File: config.mk
export PLATFORM = asap7
export DESIGN_NAME = matriz_controlador_flat
export DESIGN_NICKNAME = d
export VERILOG_FILES = /design/src/rtl/matriz_pkg.sv /design/src/rtl/matriz_if.sv /design/src/rtl/matriz_byte_packer.sv /design/src/rtl/matriz_controlador.sv /design/src/flat_wrapper.sv
export SDC_FILE = /design/constraint.sdc
export NUM_CORES = 1
export LEC_CHECK = 0
export ABC_AREA = 1
export BUFFER_PORTS_ARGS = -buffer_cell BUFx2_ASAP7_75t_R
export CORE_MARGIN = 1
export CORE_UTILIZATION = 60
export CORNER = WC
export CTS_CLUSTER_SIZE = 14
export DETAILED_ROUTE_END_ITERATION = 16
export GPL_ROUTABILITY_DRIVEN = 1
export GPL_TIMING_DRIVEN = 0
export PLACE_DENSITY = 0.84
export RECOVER_POWER = 25
export SYNTH_ARGS = -nofsm -noshare
export SYNTH_HDL_FRONTEND = slang
export SYNTH_SLANG_ARGS = --single-unit
export TNS_END_PERCENT = 20
File: constraint.sdc
# times in ps, capacitances in fF
create_clock -name clk -period 1190 [get_ports clk]
set_clock_uncertainty 10 [all_clocks]
set_input_delay 238 -clock clk [delete_from_list [all_inputs] [get_ports clk]]
set_output_delay 238 -clock clk [all_outputs]
set_load 2 [all_outputs]
File: src/rtl/matriz_pkg.sv
// Shared types and constants for the matrix ALU sequencer.
// State encoding, opcode set and the operand-B predicate.
package matriz_pkg;

  localparam int N_ELEM      = 25;
  localparam int ELEM_W      = 8;
  localparam int ADDR_W      = 8;
  localparam int BUS_W       = N_ELEM * ELEM_W;
  localparam int IDX_W       = 5;
  localparam int ALU_TIMEOUT = 1024;
  localparam int TO_W        = $clog2(ALU_TIMEOUT);

  localparam logic [3:0] OP_ADD = 4'b0011;
  localparam logic [3:0] OP_SUB = 4'b0100;
  localparam logic [3:0] OP_MUL = 4'b0101;

  typedef enum logic [2:0] {
    IDLE,
    LOAD_A,
    LOAD_B,
    DRAIN,
    EXEC,
    STORE,
    FINISH
  } state_t;

  function automatic logic needs_b(input logic [3:0] op);
    return (op == OP_ADD) || (op == OP_SUB) || (op == OP_MUL);
  endfunction

endpackage

File: src/rtl/matriz_if.sv
// Instruction, data-memory and ALU signals of the sequencer.
// master = sequencer side, slave = environment side.
interface matriz_if;
  import matriz_pkg::*;

  logic              instr_valid;
  logic              instr_ready;
  logic [3:0]        instr_opcode;
  logic [ADDR_W-1:0] base_a;
  logic [ADDR_W-1:0] base_b;
  logic [ADDR_W-1:0] base_r;

  logic              mem_rd_en;
  logic              mem_wr_en;
  logic [ADDR_W-1:0] mem_addr;
  logic [ELEM_W-1:0] mem_wdata;
  logic [ELEM_W-1:0] mem_rdata;

  logic [3:0]        alu_opcode;
  logic [BUS_W-1:0]  matrizA;
  logic [BUS_W-1:0]  matrizB;
  logic              alu_start;
  logic              alu_done;
  logic [BUS_W-1:0]  matriz_resultante;

  logic              busy;
  logic              done;
  logic              error;

  modport master (
    input  instr_valid, instr_opcode, base_a, base_b, base_r,
    input  mem_rdata, alu_done, matriz_resultante,
    output instr_ready, mem_rd_en, mem_wr_en, mem_addr, mem_wdata,
    output alu_opcode, matrizA, matrizB, alu_start,
    output busy, done, error
  );

  modport slave (
    output instr_valid, instr_opcode, base_a, base_b, base_r,
    output mem_rdata, alu_done, matriz_resultante,
    input  instr_ready, mem_rd_en, mem_wr_en, mem_addr, mem_wdata,
    input  alu_opcode, matrizA, matrizB, alu_start,
    input  busy, done, error
  );

endinterface

File: src/rtl/matriz_byte_packer.sv
// Byte-addressed write port into a packed 5x5 matrix register.
// Element i lives at [8i+7:8i]; clr zeroes the whole matrix.
module matriz_byte_packer
  import matriz_pkg::*;
(
  input  logic              clk,
  input  logic              reset,
  input  logic              clr,
  input  logic              we,
  input  logic [IDX_W-1:0]  idx,
  input  logic [ELEM_W-1:0] din,
  output logic [BUS_W-1:0]  q
);

  always_ff @(posedge clk) begin
    if (reset || clr) begin
      q <= '0;
    end else if (we) begin
      q[int'(idx)*ELEM_W +: ELEM_W] <= din;
    end
  end

endmodule

File: src/rtl/matriz_controlador.sv
// Sequencer: load A/B from memory, run the ALU handshake,
// store the 25 result bytes, then pulse done.
module matriz_controlador
  import matriz_pkg::*;
(
  input logic      clk,
  input logic      reset,
  matriz_if.master bus
);

  state_t            state, state_n;
  logic [IDX_W-1:0]  cnt, pidx;
  logic [TO_W-1:0]   tcnt;
  logic [3:0]        op;
  logic [ADDR_W-1:0] ba, bb, br;
  logic [BUS_W-1:0]  res, a_q, b_q;
  logic              pend_a, pend_b, err;
  logic              last, tmo, accept, clr_b;

  assign last   = cnt == IDX_W'(N_ELEM - 1);
  assign tmo    = tcnt == TO_W'(ALU_TIMEOUT - 1);
  assign accept = (state == IDLE) && bus.instr_valid;
  assign clr_b  = (state == LOAD_A) && last && !needs_b(op);

  always_comb begin
    state_n = state;
    unique case (state)
      IDLE:   if (bus.instr_valid) state_n = LOAD_A;
      LOAD_A: if (last) state_n = needs_b(op) ? LOAD_B : DRAIN;
      LOAD_B: if (last) state_n = DRAIN;
      DRAIN:  state_n = EXEC;
      EXEC: begin
        if (bus.alu_done) state_n = STORE;
        else if (tmo)     state_n = FINISH;
      end
      STORE:  if (last) state_n = FINISH;
      FINISH: state_n = IDLE;
      default: state_n = IDLE;
    endcase
  end

  always_ff @(posedge clk) begin
    if (reset) begin
      state  <= IDLE;
      cnt    <= '0;
      tcnt   <= '0;
      pidx   <= '0;
      pend_a <= 1'b0;
      pend_b <= 1'b0;
      op     <= '0;
      ba     <= '0;
      bb     <= '0;
      br     <= '0;
      res    <= '0;
      err    <= 1'b0;
    end else begin
      state  <= state_n;
      pend_a <= state == LOAD_A;
      pend_b <= state == LOAD_B;
      pidx   <= cnt;
      if (state != state_n) cnt <= '0;
      else cnt <= cnt + 1'b1;
      if (state == EXEC) tcnt <= tcnt + 1'b1;
      else tcnt <= '0;
      if (accept) begin
        op  <= bus.instr_opcode;
        ba  <= bus.base_a;
        bb  <= bus.base_b;
        br  <= bus.base_r;
        err <= 1'b0;
      end
      if (state == EXEC && bus.alu_done)
        res <= bus.matriz_resultante;
      else if (state == EXEC && tmo)
        err <= 1'b1;
    end
  end

  // Read data lags the strobe by one cycle, so capture uses pidx.
  matriz_byte_packer u_pack_a (
    .clk   (clk),
    .reset (reset),
    .clr   (accept),
    .we    (pend_a),
    .idx   (pidx),
    .din   (bus.mem_rdata),
    .q     (a_q)
  );

  matriz_byte_packer u_pack_b (
    .clk   (clk),
    .reset (reset),
    .clr   (clr_b),
    .we    (pend_b),
    .idx   (pidx),
    .din   (bus.mem_rdata),
    .q     (b_q)
  );

  always_comb begin
    bus.instr_ready = state == IDLE;
    bus.busy        = state != IDLE;
    bus.done        = state == FINISH;
    bus.alu_start   = state == EXEC;
    bus.mem_rd_en   = (state == LOAD_A) || (state == LOAD_B);
    bus.mem_wr_en   = state == STORE;
    bus.mem_wdata   = '0;
    bus.mem_addr    = '0;
    bus.alu_opcode  = op;
    bus.matrizA     = a_q;
    bus.matrizB     = b_q;
    bus.error       = err;
    unique case (1'b1)
      state == LOAD_A: bus.mem_addr = ba + ADDR_W'(cnt);
      state == LOAD_B: bus.mem_addr = bb + ADDR_W'(cnt);
      state == STORE: begin
        bus.mem_addr  = br + ADDR_W'(cnt);
        bus.mem_wdata = res[int'(cnt)*ELEM_W +: ELEM_W];
      end
      default: bus.mem_addr = '0;
    endcase
  end

endmodule
File: src/flat_wrapper.sv
// flat-port wrapper written by rule: the top's interface ports become plain ports
module matriz_controlador_flat import matriz_pkg::*;
  (clk, reset, bus_instr_valid, bus_instr_opcode, bus_base_a, bus_base_b, bus_base_r, bus_mem_rdata, bus_alu_done, bus_matriz_resultante, bus_instr_ready, bus_mem_rd_en, bus_mem_wr_en, bus_mem_addr, bus_mem_wdata, bus_alu_opcode, bus_matrizA, bus_matrizB, bus_alu_start, bus_busy, bus_done, bus_error);
  matriz_if bus_i ();
  input logic clk;
  input logic reset;
  input wire logic [$bits(bus_i.instr_valid)-1:0] bus_instr_valid;
  input wire logic [$bits(bus_i.instr_opcode)-1:0] bus_instr_opcode;
  input wire logic [$bits(bus_i.base_a)-1:0] bus_base_a;
  input wire logic [$bits(bus_i.base_b)-1:0] bus_base_b;
  input wire logic [$bits(bus_i.base_r)-1:0] bus_base_r;
  input wire logic [$bits(bus_i.mem_rdata)-1:0] bus_mem_rdata;
  input wire logic [$bits(bus_i.alu_done)-1:0] bus_alu_done;
  input wire logic [$bits(bus_i.matriz_resultante)-1:0] bus_matriz_resultante;
  output wire logic [$bits(bus_i.instr_ready)-1:0] bus_instr_ready;
  output wire logic [$bits(bus_i.mem_rd_en)-1:0] bus_mem_rd_en;
  output wire logic [$bits(bus_i.mem_wr_en)-1:0] bus_mem_wr_en;
  output wire logic [$bits(bus_i.mem_addr)-1:0] bus_mem_addr;
  output wire logic [$bits(bus_i.mem_wdata)-1:0] bus_mem_wdata;
  output wire logic [$bits(bus_i.alu_opcode)-1:0] bus_alu_opcode;
  output wire logic [$bits(bus_i.matrizA)-1:0] bus_matrizA;
  output wire logic [$bits(bus_i.matrizB)-1:0] bus_matrizB;
  output wire logic [$bits(bus_i.alu_start)-1:0] bus_alu_start;
  output wire logic [$bits(bus_i.busy)-1:0] bus_busy;
  output wire logic [$bits(bus_i.done)-1:0] bus_done;
  output wire logic [$bits(bus_i.error)-1:0] bus_error;
  assign bus_i.instr_valid = bus_instr_valid;
  assign bus_i.instr_opcode = bus_instr_opcode;
  assign bus_i.base_a = bus_base_a;
  assign bus_i.base_b = bus_base_b;
  assign bus_i.base_r = bus_base_r;
  assign bus_i.mem_rdata = bus_mem_rdata;
  assign bus_i.alu_done = bus_alu_done;
  assign bus_i.matriz_resultante = bus_matriz_resultante;
  assign bus_instr_ready = bus_i.instr_ready;
  assign bus_mem_rd_en = bus_i.mem_rd_en;
  assign bus_mem_wr_en = bus_i.mem_wr_en;
  assign bus_mem_addr = bus_i.mem_addr;
  assign bus_mem_wdata = bus_i.mem_wdata;
  assign bus_alu_opcode = bus_i.alu_opcode;
  assign bus_matrizA = bus_i.matrizA;
  assign bus_matrizB = bus_i.matrizB;
  assign bus_alu_start = bus_i.alu_start;
  assign bus_busy = bus_i.busy;
  assign bus_done = bus_i.done;
  assign bus_error = bus_i.error;
  matriz_controlador u_core (.clk(clk), .reset(reset), .bus(bus_i));
endmodule
==> impl_metrics.env, run 1 <==
export IMPL_status="finished clean"
export IMPL_initial_core_util_pct=60.5
export IMPL_cts_root_buf="BUFx8"
export IMPL_drive_gt1_share_pct=47.4
export IMPL_r2r_start="u_core.pidx[2]"
export IMPL_port_buffers=661
export IMPL_worst_ep_arrival_time_ps=803
export IMPL_core_region_area_um2=732
export IMPL_netlist_instances=3512
export IMPL_synth_cell_types=41
export IMPL_synthFlopType="DFFHQNx1"
export IMPL_synth_area_leader_cell="DFFHQNx1"
export IMPL_layout_min_cycle_time_ps=1051
export IMPL_grt_remaining_overflow=0
export IMPL_yosys_top_cells_area="DFFHQNx1, OA21x2, OA211x2"
export IMPL_synth_top_area_share_pct=43.1
export IMPL_grt_pass1_wl_um=18100
export IMPL_reg2reg_slack_ps=514
export IMPL_via_count=34374
export IMPL_power_density_nw_per_um2=1980
export IMPL_avgSynthCellArea_um2=0.126
export IMPL_final_common_cell="BUFx2"
export IMPL_holdPathEnd="u_core.u_pack_a.q[172]"
export IMPL_syn_nets=3753
export IMPL_stdcell_area_um2=513
export IMPL_cts_tree="built"
export IMPL_die_w_um=29.2
export IMPL_hold_viol=0
export IMPL_path_class="reg2out"
export IMPL_dr_pass1_iters=4
export IMPL_reg2regPathDepth=10
export IMPL_synthesis_area_um2=442
export IMPL_irDropWorstVdd_mv=1.66
export IMPL_htreeDepth=2
export IMPL_ctsLongestPathBuffers=3
export IMPL_placed_cells=4424
export IMPL_diodes=0
export IMPL_synth_seq_area_share_pct=43.1
export IMPL_crit_required_ps=942
export IMPL_grt_max_degree=15
export IMPL_drc=0
export IMPL_drt_wirelength_per_cell_um=2.83
export IMPL_chipHeight_um=29.2
export IMPL_min_path_cells=1
export IMPL_cts_sinks=654
export IMPL_worstSetupEndpointType="primary output"
export IMPL_fillerInstances=3902
export IMPL_register_area_um2=191
export IMPL_cp_start_kind="flip-flop"
export IMPL_track_usage_pct=17.2
export IMPL_dp_hpwl_um=9950
export IMPL_layout_common_cells="BUFx2, DFFHQNx1, INVx1"
export IMPL_num_nets_final=4468
export IMPL_p_leak_nw=7760
export IMPL_gp_congestion=0.623
export IMPL_io_pins=667
export IMPL_rows=100
export IMPL_fmaxAchievable_ghz=0.952
export IMPL_viasPerCell=7.67
export IMPL_clk_pin_slew_worst_paths_ps=20
export IMPL_cts_setup_buffers=0
export IMPL_async_flop_share_pct=0
export IMPL_slew_viol_final=0
export IMPL_hold_worst_slack_ps=67.7
export IMPL_place_area_um2=498
export IMPL_hold_class="reg2reg"
export IMPL_slew_headroom_pct=40.6
export IMPL_first_iter_violations=652
export IMPL_min_delay_start="u_core.u_pack_a.q[172]"
export IMPL_finalSetupTns_ps=0
export IMPL_ys_warn_count=1
export IMPL_rsz0062_at_grt="false"
export IMPL_holdBufCountCts=0
export IMPL_cts_resized=0
export IMPL_die_area_um2=850
export IMPL_post_route_period_util_pct=88.3
export IMPL_cts_made_buffers=52
export IMPL_setup_viol=0
export IMPL_tightest_slew_ps=190
export IMPL_yosys_register_bits=654
export IMPL_power_mw=1.01
export IMPL_area_growth_pct=16.0
export IMPL_insertion_delay_ps=146
export IMPL_drv_cap=0
export IMPL_totalWireLength_um=12700
export IMPL_multi_input_area_um2=188
export IMPL_cp_max_fo=7
export IMPL_r2r_end="u_core.u_pack_a.q[48]"
export IMPL_instances_no_fill=4479
export IMPL_grt_pass1_vias=29948
export IMPL_postRouteAntennaNets=0
[critical path: stages (launching register included)]
cell and delay (ps):
DFFHQNx1 129, INVx5 37, NAND2x1 92, NAND2x2 57
AOI21x1 51, INVx2 30, NAND2x2 29, FAx1 42
AOI21x1 39, OAI21x1 27, AOI21x1 28, AND2x2 37
NOR2x1 17, BUFx2 36
[cells by family after synthesis]
| kind of cell | Yosys count | synth area share (%) |
|---|---|---|
| adder cells (fa/ha/maj) | 1 | 0.0461 |
| AND/OR/NAND/NOR | 608 | 13.2 |
| buffers and inverters | 1084 | 14.3 |
| AO/OA/AOI/OAI | 1160 | 29.2 |
| flip-flops | 654 | 43.1 |
| XOR/XNOR | 5 | 0.181 |
[cell type report]
cell class                      instances  area share, %
Clock buffer                           52           3.11
Buffer                                451           6.72
Timing Repair Buffer                  661           9.38
Multi-Input combinational cell       1774           36.6
Inverter                              633           5.50
Sequential cell                       654           37.1
Clock inverter                          3          0.116
Tap cell                              251           1.43
[flip-flops by register name (all words and copies together) (netlist names)]
register and count:
u_core.bb 8, u_core.bus.alu_opcode 4, u_core.ba 8, u_core.pend_b 1
u_core.state 3, u_core.u_pack_a.q 200, u_core.br 8, u_core.res 200
u_core.bus.error 1, u_core.u_pack_b.q 200, u_core.pidx 5, u_core.cnt 5
u_core.tcnt 10, u_core.pend_a 1
[cells in the mapped netlist, types with 21 or more instances]
| cell type | count |
|---|---|
| DFFHQNx1 | 654 |
| INVx1 | 605 |
| OA21x2 | 481 |
| BUFx2 | 390 |
| NAND2x1 | 278 |
| OA211x2 | 252 |
| AO21x1 | 123 |
| AOI21x1 | 123 |
| NOR2x1 | 91 |
| AND3x1 | 66 |
| OR3x1 | 62 |
| BUFx3 | 42 |
| OAI21x1 | 42 |
| AOI211x1 | 41 |
| OAI22x1 | 41 |
| AO22x1 | 37 |
| AND2x2 | 33 |
| NAND2x2 | 22 |
| INVx2 | 21 |
[report_power, final]
group          leakage (nW)  internal [mW]  switching, mW
registers              1650          0.518        0.00246
logic                  5760         0.0326         0.0456
clock network           357          0.226          0.182
[layer usage]
layer | up-vias | GRT usage (%) | routed length, um
M4 | 515 | 6.52 | 1900
M3 | 2968 | 34.9 | 6000
M5 | 10 | 5.08 | 632
M6 | 2 | 0 | 8
M2 | 18277 | 37.9 | 4120
M7 | - | 0 | 0
M1 | 12602 | - | -
[worst max path at each step]
stage	startpoint	end	slack (ps)
after floorplan	u_core.state[0]	bus_mem_addr[6]	404
after global placement	u_core.state[0]	bus_mem_addr[6]	336
after detailed placement	u_core.state[0]	bus_mem_addr[6]	332
after CTS	u_core.state[0]	bus_mem_addr[6]	169
after global routing	u_core.state[0]	bus_mem_addr[6]	106
final	u_core.state[0]	bus_mem_addr[6]	139
[metrics by stage]
step | setup WS, ps | util, %
floorplan | 404 | -
detailed placement | 332 | 68.0
finish | 139 | 70.2
global route | 106 | 70.2
global placement | 336 | 68.0
CTS | 169 | 70.3
Note: power is estimated with default switching activity, not from simulation.
==> run 2: changes to the inputs <==
--- a/config.mk
+++ b/config.mk
@@ -5,7 +5,6 @@
 export SDC_FILE = /design/constraint.sdc
 export NUM_CORES = 1
 export LEC_CHECK = 0
-export ABC_AREA = 1
 export BUFFER_PORTS_ARGS = -buffer_cell BUFx2_ASAP7_75t_R
 export CORE_MARGIN = 1
 export CORE_UTILIZATION = 60
==> impl_metrics.env, run 2 <==
export IMPL_drc=0
export IMPL_stdcell_area_um2=536
export IMPL_cts_sinks=654
export IMPL_diodes=0
export IMPL_holdBufCountCts=0
export IMPL_cts_root_buf="BUFx8"
export IMPL_syn_nets=4107
export IMPL_drv_cap=0
export IMPL_synth_area_leader_cell="DFFHQNx1"
export IMPL_gp_congestion=0.633
export IMPL_synthesis_area_um2=464
export IMPL_instances_no_fill=4843
export IMPL_p_leak_nw=8830
export IMPL_viasPerCell=7.45
export IMPL_irDropWorstVdd_mv=1.12
export IMPL_synth_most_common_cell="BUFx2"
export IMPL_clk_pin_slew_worst_paths_ps=21
export IMPL_grt_max_degree=15
export IMPL_power_density_nw_per_um2=1900
export IMPL_io_pins=667
export IMPL_worstSetupEndpointType="primary output"
export IMPL_setup_viol=0
export IMPL_track_usage_pct=16.8
export IMPL_first_iter_violations=873
export IMPL_ctsLongestPathBuffers=3
export IMPL_avgSynthCellArea_um2=0.120
export IMPL_cts_made_buffers=52
export IMPL_rows=102
export IMPL_status="finished clean"
export IMPL_netlist_instances=3866
export IMPL_preCtsSetupSlack_ps=222
export IMPL_cts_resized=0
export IMPL_dr_pass1_iters=4
export IMPL_finalSetupTns_ps=0
export IMPL_slew_viol_final=0
export IMPL_synthFlopType="DFFHQNx1"
export IMPL_post_route_period_util_pct=95.4
export IMPL_postRouteAntennaNets=0
export IMPL_htreeDepth=2
export IMPL_grt_pass1_vias=31396
export IMPL_worst_ep_arrival_time_ps=888
export IMPL_die_area_um2=888
export IMPL_hold_viol=0
export IMPL_fmaxAchievable_ghz=0.881
export IMPL_synth_common_cells="BUFx2, OA211x2, DFFHQNx1"
export IMPL_via_count=36095
export IMPL_drt_wirelength_per_cell_um=2.67
export IMPL_path_class="reg2out"
export IMPL_cts_tree="built"
export IMPL_yosys_top_cells_area="DFFHQNx1, OA211x2, BUFx2"
export IMPL_ys_warn_count=1
export IMPL_grt_pass1_wl_um=18500
export IMPL_initial_core_util_pct=60.6
export IMPL_grt_remaining_overflow=0
export IMPL_layout_min_cycle_time_ps=1136
export IMPL_chipHeight_um=29.8
export IMPL_reg_largest_list="u_core.res x200, u_core.u_pack_a.q x200, u_core.u_pack_b.q x200"
export IMPL_cp_max_fo=10
export IMPL_synth_top_area_share_pct=41.1
export IMPL_final_common_cell="BUFx2"
export IMPL_synth_seq_area_share_pct=41.1
export IMPL_slew_headroom_pct=53.5
export IMPL_totalWireLength_um=12900
export IMPL_async_flop_share_pct=0
export IMPL_yosys_register_bits=654
export IMPL_placed_cells=4787
export IMPL_power_mw=1.02
export IMPL_crit_required_ps=942
export IMPL_rsz0062_at_grt="false"
export IMPL_setup_ws_ps=54.4
export IMPL_finish_utilization_pct=70.1
export IMPL_layout_common_cells="BUFx2, OA211x2, DFFHQNx1"
export IMPL_tightest_slew_ps=149
export IMPL_die_w_um=29.8
export IMPL_port_buffers=665
export IMPL_num_nets_final=4826
export IMPL_cp_start_kind="flip-flop"
export IMPL_insertion_delay_ps=148
export IMPL_dp_hpwl_um=10000
export IMPL_hold_worst_slack_ps=87.6
export IMPL_core_region_area_um2=764
export IMPL_hold_class="reg2reg"
export IMPL_reg2reg_slack_ps=529
export IMPL_cts_setup_buffers=0
export IMPL_synth_cell_types=37
export IMPL_drive_gt1_share_pct=55.0
export IMPL_fillerInstances=4054
export IMPL_place_area_um2=519
export IMPL_area_growth_pct=15.7
==> run 2: worst max-delay path, stage by stage (launching register included) <==
cell and delay (ps):
DFFHQNx1 114, NOR2x1 43, NAND2x1 77, INVx1 59, BUFx2 65, AO32x1 71
NOR2x1 31, FAx1 47, OR2x2 50, AO21x1 43, AO21x1 45, AO211x2 40
OAI21x1 12, BUFx2 38
==> run 2: routing by layer <==
metal / wire length (um) / vias up / global-route usage, % / part of all wire, %
M1: - / 13413 / - / -
M2: 4220 / 19142 / 37.3 / 33
M3: 6280 / 3011 / 34.9 / 49
M4: 1880 / 527 / 5.45 / 15
M5: 533 / 2 / 4.08 / 4.1
M6: 0 / 0 / 0 / 0
M7: 0 / - / 0 / 0
==> run 2: path summary, 6_finish.rpt <==
check | startpoint | to | cells past startpoint
min | u_core.tcnt[3] | u_core.tcnt[3] | 2
min reg2reg | u_core.tcnt[3] | u_core.tcnt[3] | 2
max | u_core.state[2] | bus_mem_addr[6] | 13
max reg2reg | u_core.state[1] | u_core.res[100] | 9
==> run 2: cell families after synthesis <==
logic type	share of synthesized area [%]
xor gates and xnor gates	0.346
adders and majority gates	0.0723
DFF	41.1
buffers and inverters	19.5
and+or+nand+nor	17.5
AOI/OAI and AO/OA	21.5
==> run 2: report_power, final <==
part / leakage [nW] / internal [mW] / switching [mW]
sequential: 1650 / 0.518 / 0.00218
combinational: 6810 / 0.0314 / 0.0416
clock: 368 / 0.234 / 0.184
total: 8830 / 0.784 / 0.228
==> run 2: layout make-up <==
| cell class | instances | area, um2 | area share, % |
|---|---|---|---|
| Sequential cell | 654 | 191 | 35.6 |
| Multi-Input combinational cell | 1797 | 183 | 34.1 |
| Buffer | 940 | 69.1 | 12.9 |
| Timing Repair Buffer | 665 | 48.5 | 9.04 |
| Inverter | 475 | 20.8 | 3.87 |
| Clock buffer | 54 | 16.6 | 3.09 |
| Tap cell | 256 | 7.46 | 1.39 |
| Clock inverter | 2 | 0.452 | 0.0843 |
